==> src/rtl/lock_pkg.sv <==
// rtl/lock_pkg.sv - shared FSM states, code digit helper and lock state encodings for lock_controller
package lock_pkg;

    typedef enum logic [2:0] {
        S_CLEAR,
        S_WAIT,
        S_PRESS,
        S_RELEASE,
        S_CHECK,
        S_OPEN,
        S_FAIL,
        S_LOCKOUT
    } state_t;

    localparam logic [3:0] LOCK_IDLE = 4'b0000;
    localparam logic [3:0] LOCK_E    = 4'b1111;
    localparam logic [3:0] LOCK_U    = 4'b1000;

    // Digit 0 is the first one entered and sits in the most significant nibble.
    function automatic logic [3:0] code_digit(input logic [15:0] code, input logic [1:0] idx);
        logic [3:0] d;
        case (idx)
            2'd0:    d = code[15:12];
            2'd1:    d = code[11:8];
            2'd2:    d = code[7:4];
            default: d = code[3:0];
        endcase
        return d;
    endfunction

endpackage

==> src/rtl/lock_timer.sv <==
// rtl/lock_timer.sv - loadable down-counter shared by the open, lockout and entry-timeout intervals
module lock_timer #(
    parameter int CNT_W = 16
) (
    input  logic             clk,
    input  logic             reset,
    input  logic             load,
    input  logic [CNT_W-1:0] value,
    output logic             zero
);

    logic [CNT_W-1:0] count;

    always_ff @(posedge clk or posedge reset) begin
        if (reset) begin
            count <= '0;
        end else if (load) begin
            count <= value;
        end else if (count != '0) begin
            count <= count - CNT_W'(1);
        end
    end

    assign zero = (count == '0);

endmodule

==> src/rtl/lock_controller.sv <==
// rtl/lock_controller.sv - keypad sequencing, fail counting, lockout and relock for the 4-digit lock
// Optional idle-entry timeout enabled by defining LOCK_CTRL_TIMEOUT_EN.
module lock_controller
    import lock_pkg::*;
#(
    parameter logic [15:0] CODE           = 16'h4952,
    parameter int          MAX_FAILS      = 3,
    parameter int          UNLOCK_CYCLES  = 500,
    parameter int          LOCKOUT_CYCLES = 1000,
    parameter int          TIMEOUT_CYCLES = 2000,
    parameter int          CNT_W          = 16
) (
    input  logic       clk,
    input  logic       reset,
    input  logic       key_valid,
    input  logic [3:0] key_code,
    output logic       key_ready,
    output logic       lock_p,
    output logic       lock_c,
    output logic       lock_l,
    input  logic       lock_u,
    input  logic [1:0] lock_s,
    output logic       unlocked,
    output logic       lockout,
    output logic [2:0] fail_cnt,
    output logic       desync,
    output logic       entry_timeout
);

    localparam logic [2:0] MAX_F = 3'(MAX_FAILS);

    state_t           state, next_state;
    logic [1:0]       idx;
    logic             all_ok;
    logic             c_q;
    logic             key_match;
    logic             handshake;
    logic             desync_hit;
    logic             timeout_hit;
    logic [2:0]       fail_inc;
    logic             timer_load;
    logic [CNT_W-1:0] timer_value;
    logic             timer_zero;

    lock_timer #(.CNT_W(CNT_W)) u_timer (
        .clk   (clk),
        .reset (reset),
        .load  (timer_load),
        .value (timer_value),
        .zero  (timer_zero)
    );

    assign key_match = (key_code == code_digit(CODE, idx));
    assign handshake = key_valid && key_ready;
    assign fail_inc  = (fail_cnt == 3'd7) ? 3'd7 : fail_cnt + 3'd1;

    always_comb begin
        next_state  = state;
        desync_hit  = 1'b0;
        timeout_hit = 1'b0;
        timer_load  = 1'b0;
        timer_value = '0;
        case (state)
            // Coming out of reset lock_l is still low, so CLEAR holds one extra cycle to emit its pulse.
            S_CLEAR: if (lock_l) next_state = S_WAIT;
            S_WAIT: begin
                if (handshake) begin
                    if (all_ok && (lock_s != idx)) begin
                        desync_hit = 1'b1;
                        next_state = S_CLEAR;
                    end else begin
                        next_state = S_PRESS;
                    end
                end
`ifdef LOCK_CTRL_TIMEOUT_EN
                else if ((idx != 2'd0) && timer_zero) begin
                    timeout_hit = 1'b1;
                    next_state  = S_CLEAR;
                end
`endif
            end
            S_PRESS: next_state = S_RELEASE;
            S_RELEASE: begin
                next_state  = (idx == 2'd3) ? S_CHECK : S_WAIT;
                timer_load  = 1'b1;
                timer_value = CNT_W'(TIMEOUT_CYCLES - 1);
            end
            S_CHECK: begin
                desync_hit = (lock_u != all_ok);
                if (lock_u) begin
                    next_state  = S_OPEN;
                    timer_load  = 1'b1;
                    timer_value = CNT_W'(UNLOCK_CYCLES - 1);
                end else begin
                    next_state = S_FAIL;
                end
            end
            S_OPEN: if (timer_zero) next_state = S_CLEAR;
            S_FAIL: begin
                if (fail_inc >= MAX_F) begin
                    next_state  = S_LOCKOUT;
                    timer_load  = 1'b1;
                    timer_value = CNT_W'(LOCKOUT_CYCLES - 1);
                end else begin
                    next_state = S_CLEAR;
                end
            end
            S_LOCKOUT: if (timer_zero) next_state = S_CLEAR;
            default: next_state = S_CLEAR;
        endcase
    end

    // Outputs are registered from next_state so each one lines up with the state it belongs to.
    always_ff @(posedge clk or posedge reset) begin
        if (reset) begin
            state         <= S_CLEAR;
            idx           <= 2'd0;
            all_ok        <= 1'b1;
            c_q           <= 1'b0;
            fail_cnt      <= 3'd0;
            key_ready     <= 1'b0;
            lock_p        <= 1'b0;
            lock_c        <= 1'b0;
            lock_l        <= 1'b0;
            unlocked      <= 1'b0;
            lockout       <= 1'b0;
            desync        <= 1'b0;
            entry_timeout <= 1'b0;
        end else begin
            state         <= next_state;
            key_ready     <= (next_state == S_WAIT);
            lock_p        <= (next_state == S_PRESS);
            lock_c        <= (next_state == S_PRESS) && key_match;
            lock_l        <= (next_state == S_CLEAR);
            unlocked      <= (next_state == S_OPEN);
            lockout       <= (next_state == S_LOCKOUT);
            desync        <= desync_hit;
            entry_timeout <= timeout_hit;
            case (state)
                S_CLEAR: begin
                    idx    <= 2'd0;
                    all_ok <= 1'b1;
                end
                S_WAIT: if (handshake) c_q <= key_match;
                S_RELEASE: begin
                    all_ok <= all_ok & c_q;
                    idx    <= idx + 2'd1;
                end
                S_CHECK:   if (lock_u) fail_cnt <= 3'd0;
                S_FAIL:    fail_cnt <= fail_inc;
                S_LOCKOUT: if (timer_zero) fail_cnt <= 3'd0;
                default: ;
            endcase
        end
    end

endmodule

==> config.mk <==
export PLATFORM = asap7
export DESIGN_NAME = lock_controller
export DESIGN_NICKNAME = d
export VERILOG_FILES = /design/src/rtl/lock_pkg.sv /design/src/rtl/lock_timer.sv /design/src/rtl/lock_controller.sv
export SDC_FILE = /design/constraint.sdc
export NUM_CORES = 1
export LEC_CHECK = 0
export BUFFER_PORTS_ARGS = -buffer_cell BUFx4_ASAP7_75t_R
export CAP_MARGIN = 20
export CELL_PAD_IN_SITES_DETAIL_PLACEMENT = 1
export CELL_PAD_IN_SITES_GLOBAL_PLACEMENT = 2
export CORE_ASPECT_RATIO = 0.75
export CORE_MARGIN = 0.75
export CORE_UTILIZATION = 36
export CORNER = BC
export CTS_CLUSTER_SIZE = 25
export DETAILED_ROUTE_END_ITERATION = 10
export GPL_TIMING_DRIVEN = 0
export HOLD_SLACK_MARGIN = 10.0
export PLACE_DENSITY = 0.89
export SLEW_MARGIN = 20
export SYNTH_ARGS = -nofsm -noshare
export SYNTH_HDL_FRONTEND = slang
export SYNTH_SLANG_ARGS = --single-unit
==> constraint.sdc <==
# times in ps, capacitances in fF
create_clock -name clk -period 211 [get_ports clk]
set_clock_uncertainty 15 [all_clocks]
set_input_delay 10.55 -clock clk [delete_from_list [all_inputs] [get_ports clk]]
set_output_delay 10.55 -clock clk [all_outputs]
set_load 1 [all_outputs]
==> results of run 1 <==
## critical path, delay by kind of cell (launching register included)
kind                   cells  cell delay [ps]
AO/OA/AOI/OAI              1               17
flip-flops                 1               46
AND/OR/NAND/NOR            3               76
buffers and inverters      2               36
## through the flow
step                      hold slack, ps  area, µm²  utilization [%]
after floorplan                    18.18      31.35                -
after global placement             30.24      34.98            42.64
after detailed placement           30.27      34.98            42.64
after CTS                          10.38      37.56            45.79
after global routing               10.16      38.21            46.59
final                              12.08      38.21            46.59
## sequential cells by signal (all words and copies together), names as in the netlist
name,count
idx,2
all_ok,1
c_q,1
u_timer.count,16
lockout,1
lock_p,1
desync,1
fail_cnt,3
state,3
lock_c,1
unlocked,1
lock_l,1
key_ready,1
## per-layer routing
layer | part of all wire, % | wire length, µm | vias up
M1 | - | - | 881
M2 | 45 | 264 | 1269
M3 | 46 | 275 | 98
M4 | 6.6 | 39 | 17
M5 | 2.0 | 12 | 0
M6 | 0 | 0 | 0
M7 | 0 | 0 | -
## report_power, final
| group | internal [mW] | total (mW) | switching [mW] |
|---|---|---|---|
| Combinational | 0.299 | 0.573 | 0.274 |
| Sequential | 0.293 | 0.346 | 0.0532 |
| Clock | 0.0640 | 0.139 | 0.0752 |
| Total | 0.656 | 1.06 | 0.403 |
## worst paths after layout
| kind | to | cells past startpoint | start | slack [ps] |
|---|---|---|---|---|
| worst max-delay path | fail_cnt[2] | 6 | u_timer.count[0] | 6 |
| worst min-delay path | lock_c | 5 | key_code[2] | 12 |
| worst max register to register | fail_cnt[2] | 6 | u_timer.count[0] | 6 |
| worst min register to register | fail_cnt[0] | 1 | fail_cnt[0] | 30 |
| max in group asynchronous | all_ok | 2 | reset | 99 |
| min in group asynchronous | state[0] | 2 | reset | 14 |
## final cells by class
class	count	area (µm²)
fill	559	43.81
multi-input combinational	142	15.24
sequential	33	12.51
timing repair buffer	47	4.389
tap	58	1.691
tie	34	1.487
inverter	28	1.268
buffer	12	1.035
clock buffer	6	0.5978
## repair_timing
action	in CTS	in global routing
cloned	0	0
setup endpoints to repair	14	9
gates resized for setup	1	6
pin swaps	2	3
endpoints found under the hold margin	7	0
setup buffers	14	6
hold buffers	8	0
## layout by cell type, fill, tap and decap left out, types with 4 or more instances in the layout
master / count
AND2x2: 10
AND3x1: 12
AND4x1: 4
AO21x1: 12
AOI21x1: 11
BUFx2: 18
BUFx3: 24
BUFx4: 19
DFFASRHQNx1: 33
INVx1: 26
NAND2x1: 9
NOR2x1: 7
OA211x2: 7
OA21x2: 10
OAI21x1: 8
OR2x2: 5
OR3x1: 18
TIEHIx1: 33
XOR2x2: 4
## kinds of logic after synthesis
kind of cell	synth area share (%)
compound gates	21.76
xor+xnor	3.756
buf+inv	7.317
flops	41.85
other cells	0.2927
simple gates	25.02
==> metrics, run 1 <==
cell count after synthesis=217; DR vias=2,265; WP data arrival=about 210 ps; flops & latches, synth=33; Final HPWL DP=433.9 µm; placed cells=approximately 330; power density of the placed cells=approximately 28,000 nW/µm²; drt total wl=~600 µm; post-route DRC violation count=0; Total Nets Final=313; Peak supply drop=between 8 and 9 mV; FMAX=between 4000 and 5000 MHz; Die Wd=~12 µm; H-tree Lvls=2; GR Layer Usage M2=between 10% and 20%; IO buf count=19; Starting Density=36.44%; Total Power=~1.1 mW; pre-CTS setup slack=-12.18 ps; largest net degree at the start of global routing=34; GRT Total Usage=under 10%; first-pass GRT wire length=approximately 990 µm; clk root buf=BUFx2; initial drt markers=34; total die area=approximately 110 µm²; Clock Sinks=33; Synth area leaders=DFFASRHQNx1, OR3x1, AOI21x1; # rows=29; TritonRoute pass-1 iters=3; synthesis warning total=1; Slew Viols, Final=0; CP peak stage delay=between 40 and 50 ps; Critical Path RT=220 ps; TritonCTS Buffers=5; Non-Filler Instances=360; GR Util M3=12.55%; Core ar.=just over 80 µm²; antenna cells=0; post-route setup slack=5.515 ps; Final Cycle Share=a little over nine tenths; top-count cell post-synth=DFFASRHQNx1; Reg clk slew, reported paths=between 20 and 25 ps; fraction of layout cells with a size suffix above 1=a little under two fifths; final antenna-violating net count=0; Top FF cell, synth=DFFASRHQNx1; most frequent cells after synthesis=DFFASRHQNx1, INVx1, OR3x1; synth unique cells=33; Slew HR=about a third; CP max-delay cell=DFFASRHQNx1; post-synth top area share=a little over two fifths; DR WL/cell=1.644 µm; Leak Pwr=approximately 22 nW; area leader, netlist=DFFASRHQNx1; Die Span Y=about 9.4 µm; status=completed; final estimated routing congestion in global placement=0.5430; Worst Hold Class=primary input to flip-flop; CP startpoint kind=flip-flop; crit-path cells=AND3x1 > BUFx3 > AND5x2 > BUFx6f > AND3x1 > OA21x2; CP max FO=8; GR peak layer=M2; Ports=21; setup TNS=0 ps; drt via density=6.292; Area Overhead vs Synth=27.85%; minimum clock period=around 200 ps; RSZ-0062 raised after global routing=no; Clock Latency Late Sink=between 30 and 40 ps; gr ovfl total=0; cell mode on critical path=AND3x1; final hold violations=0; ys async rst share=between 90% and 100%; crit path kind=flip-flop to flip-flop; M4 Usage GRT=under 10%; Seq/Total Area, Yosys=41.85%; CTS tree=done; # setup viols final=0; Synth Area per Inst=0.1377 µm²; total of max-cap violations=0; synthesized area=between 20 and 30 µm²; slew of the pin with the lowest slew margin=209.1 ps; number of global-route vias before repair=~2,100; Longest Clk Path Bufs=2; CP Capture Type=flip-flop
No activity file was read; power rests on OpenSTA's default activity.
==> run 2, diff against run 1 <==
- CELL_PAD_IN_SITES_DETAIL_PLACEMENT: 1 -> 0
- CELL_PAD_IN_SITES_GLOBAL_PLACEMENT: 2 -> 1
- CORE_UTILIZATION: 36 -> 43
==> metrics, run 2 (synthesis gave the netlist of run 1 again) <==
Total Power=1.089 mW (was 1.059 mW); CTS tree=done (unchanged); TritonCTS Buffers=5 (unchanged); IO buf count=19 (unchanged); final antenna-violating net count=0 (unchanged); GRT Total Usage=7.424% (was 6.712%); M3 WL post-DR=241 µm (was 275 µm); DR WL/cell=1.544 µm (was 1.644 µm); Max Used Layer=M5 (unchanged); M2 WL=244 µm (was 264 µm); Clock Latency Late Sink=38 ps (was 37 ps); Worst Hold Launch=lock_u (was key_code[2]); status=completed (unchanged); final estimated routing congestion in global placement=0.5448 (was 0.5430); Clk pwr share=16.7% (was 13.2%); largest net degree at the start of global routing=34 (unchanged); final hold violations=0 (unchanged); Logic pwr share=51.6% (was 54.1%); Starting Density=44.30% (was 36.44%); initial drt markers=18 (was 34); slew of the pin with the lowest slew margin=210.5 ps (was 209.1 ps); WP data arrival=229 ps (was 215 ps); power density of the placed cells=28,620 nW/µm² (was 27,700 nW/µm²); Core ar.=67.48 µm² (was 82.03 µm²); r2r startpoint=u_timer.count[3] (was u_timer.count[0]); minimum clock period=209.2 ps (was 205.5 ps); Leak Pwr=21.71 nW (was 21.97 nW); max FFs per register=16 (unchanged); CP startpoint kind=flip-flop (unchanged); Final Cycle Share=99.13% (was 97.39%); Worst Setup SP=u_timer.count[3] (was u_timer.count[0]); Psw=0.4028 mW (was 0.4027 mW); Slew HR=34.21% (was 34.66%); # rows=26 (was 29); Reg clk slew, reported paths=22 ps (was 23 ps); Final Core Density=56.40% (was 46.59%); Worst Hold Class=primary input to flip-flop (unchanged); post-route setup slack=1.839 ps (was 5.515 ps); H-tree Lvls=2 (unchanged); Slew Viols, Final=0 (unchanged); Critical Path RT=231 ps (was 220 ps); Final HPWL DP=389.8 µm (was 433.9 µm); drt via density=6.265 (was 6.292); Die Wd=11.13 µm (was 12.02 µm); Clock Sinks=33 (unchanged); FMAX=4781 MHz (was 4867 MHz); Flop pwr share=31.7% (was 32.7%); number of global-route vias before repair=2,018 (was 2,067); Total Nets Final=312 (was 313); Die Span Y=8.720 µm (was 9.391 µm); total of max-cap violations=0 (unchanged); fraction of layout cells with a size suffix above 1=37.95% (was 37.75%); Ports=21 (unchanged); M4 wire length=52 µm (was 39 µm); Longest Clk Path Bufs=2 (unchanged); gr ovfl total=0 (unchanged); crit path kind=flip-flop to flip-flop (unchanged); total die area=97.02 µm² (was 112.9 µm²); TritonRoute pass-1 iters=2 (was 3); pre-CTS setup slack=-11.06 ps (was -12.18 ps); Area Overhead vs Synth=27.32% (was 27.85%); RSZ-0062 raised after global routing=yes (was no); drt total wl=548 µm (was 592 µm); first-pass GRT wire length=932 µm (was 987 µm); post-route DRC violation count=0 (unchanged); CP max FO=7 (was 8); most frequent cells in the layout=DFFASRHQNx1, TIEHIx1, INVx1, BUFx3, BUFx2 (was DFFASRHQNx1, TIEHIx1, INVx1, BUFx3, BUFx4); Power Internal=0.6863 mW (was 0.6558 mW); antenna cells=0 (unchanged); clk root buf=BUFx2 (unchanged); Top reg by flops=u_timer.count (unchanged); DR vias=2,224 (was 2,265); CP Capture Type=flip-flop (unchanged); Largest regs=u_timer.count (16), fail_cnt (3), state (3) (unchanged); switching share of power=36.98% (was 38.04%); setup TNS=0 ps (unchanged); Peak supply drop=7.902 mV (was 8.444 mV); # setup viols final=0 (unchanged)
==> run 2: cell count changes in the layout (fill, tap and decap cells not counted) <==
| cell | before | now |
|---|---|---|
| BUFx6f | 3 | 0 |
| BUFx12 | 1 | 2 |
| BUFx2 | 18 | 21 |
==> run 2: repair_timing <==
| item | CTS | global route |
|---|---|---|
| gates resized for setup | 1 | 4 |
| cloned | 0 | 0 |
| setup buffers | 8 | 10 |
| pin swaps | 2 | 3 |
| hold buffers | 8 | 1 |
| endpoints found under the setup margin | 11 | 7 |
| hold endpoints to repair | 8 | 1 |
==> run 2: cell type report <==
class / count / area, µm²
clock buffer: 8 / 0.9040
timing repair buffer: 46 / 4.170
tap: 52 / 1.516
fill: 360 / 29.42
inverter: 28 / 1.268
sequential: 33 / 12.51
buffer: 12 / 0.9623
tie: 34 / 1.487
multi-input combinational: 142 / 15.24
==> run 2: critical path, cell delays in order (launching register included) <==
cell and delay (ps):
DFFASRHQNx1 54, AND5x2 32, AND3x1 19, BUFx2 22, NAND2x1 17, OA211x2 30, OR2x2 17
==> run 2: through the flow <==
stage / cells / cell area [µm²] / hold slack (ps)
floorplan: 249 / 31.35 / 18.18
global placement: 320 / 34.80 / 30.13
detailed placement: 320 / 34.80 / 30.35
CTS: 344 / 37.05 / 10.28
global route: 355 / 38.05 / 11.35
finish: 355 / 38.05 / 10.83
==> run 2: power by group through the flow <==
stage               clock network (mW)  registers [mW]  logic [mW]
global placement                     0           0.365       0.484
CTS                              0.183           0.347       0.527
detailed placement                   0           0.366       0.487
finish                           0.181           0.346       0.562
global route                     0.191           0.350       0.591
floorplan                            0           0.357       0.419
==> run 2: final timing paths <==
check,end,slack [ps],cells past startpoint
max reg2reg,u_timer.count[2],2,6
min reg2reg,fail_cnt[0],31,1
min,u_timer.count[5],11,5
min in group asynchronous,lock_l,15,2
max,u_timer.count[2],2,6
max in group asynchronous,all_ok,101,2
==> run 2: per-layer routing <==
layer / global-route usage [%] / up-vias
M1: - / 881
M2: 19.65 / 1221
M3: 12.98 / 112
M4: 2.285 / 10
M5: 1.483 / 0
M6: 0 / 0
M7: 0 / -
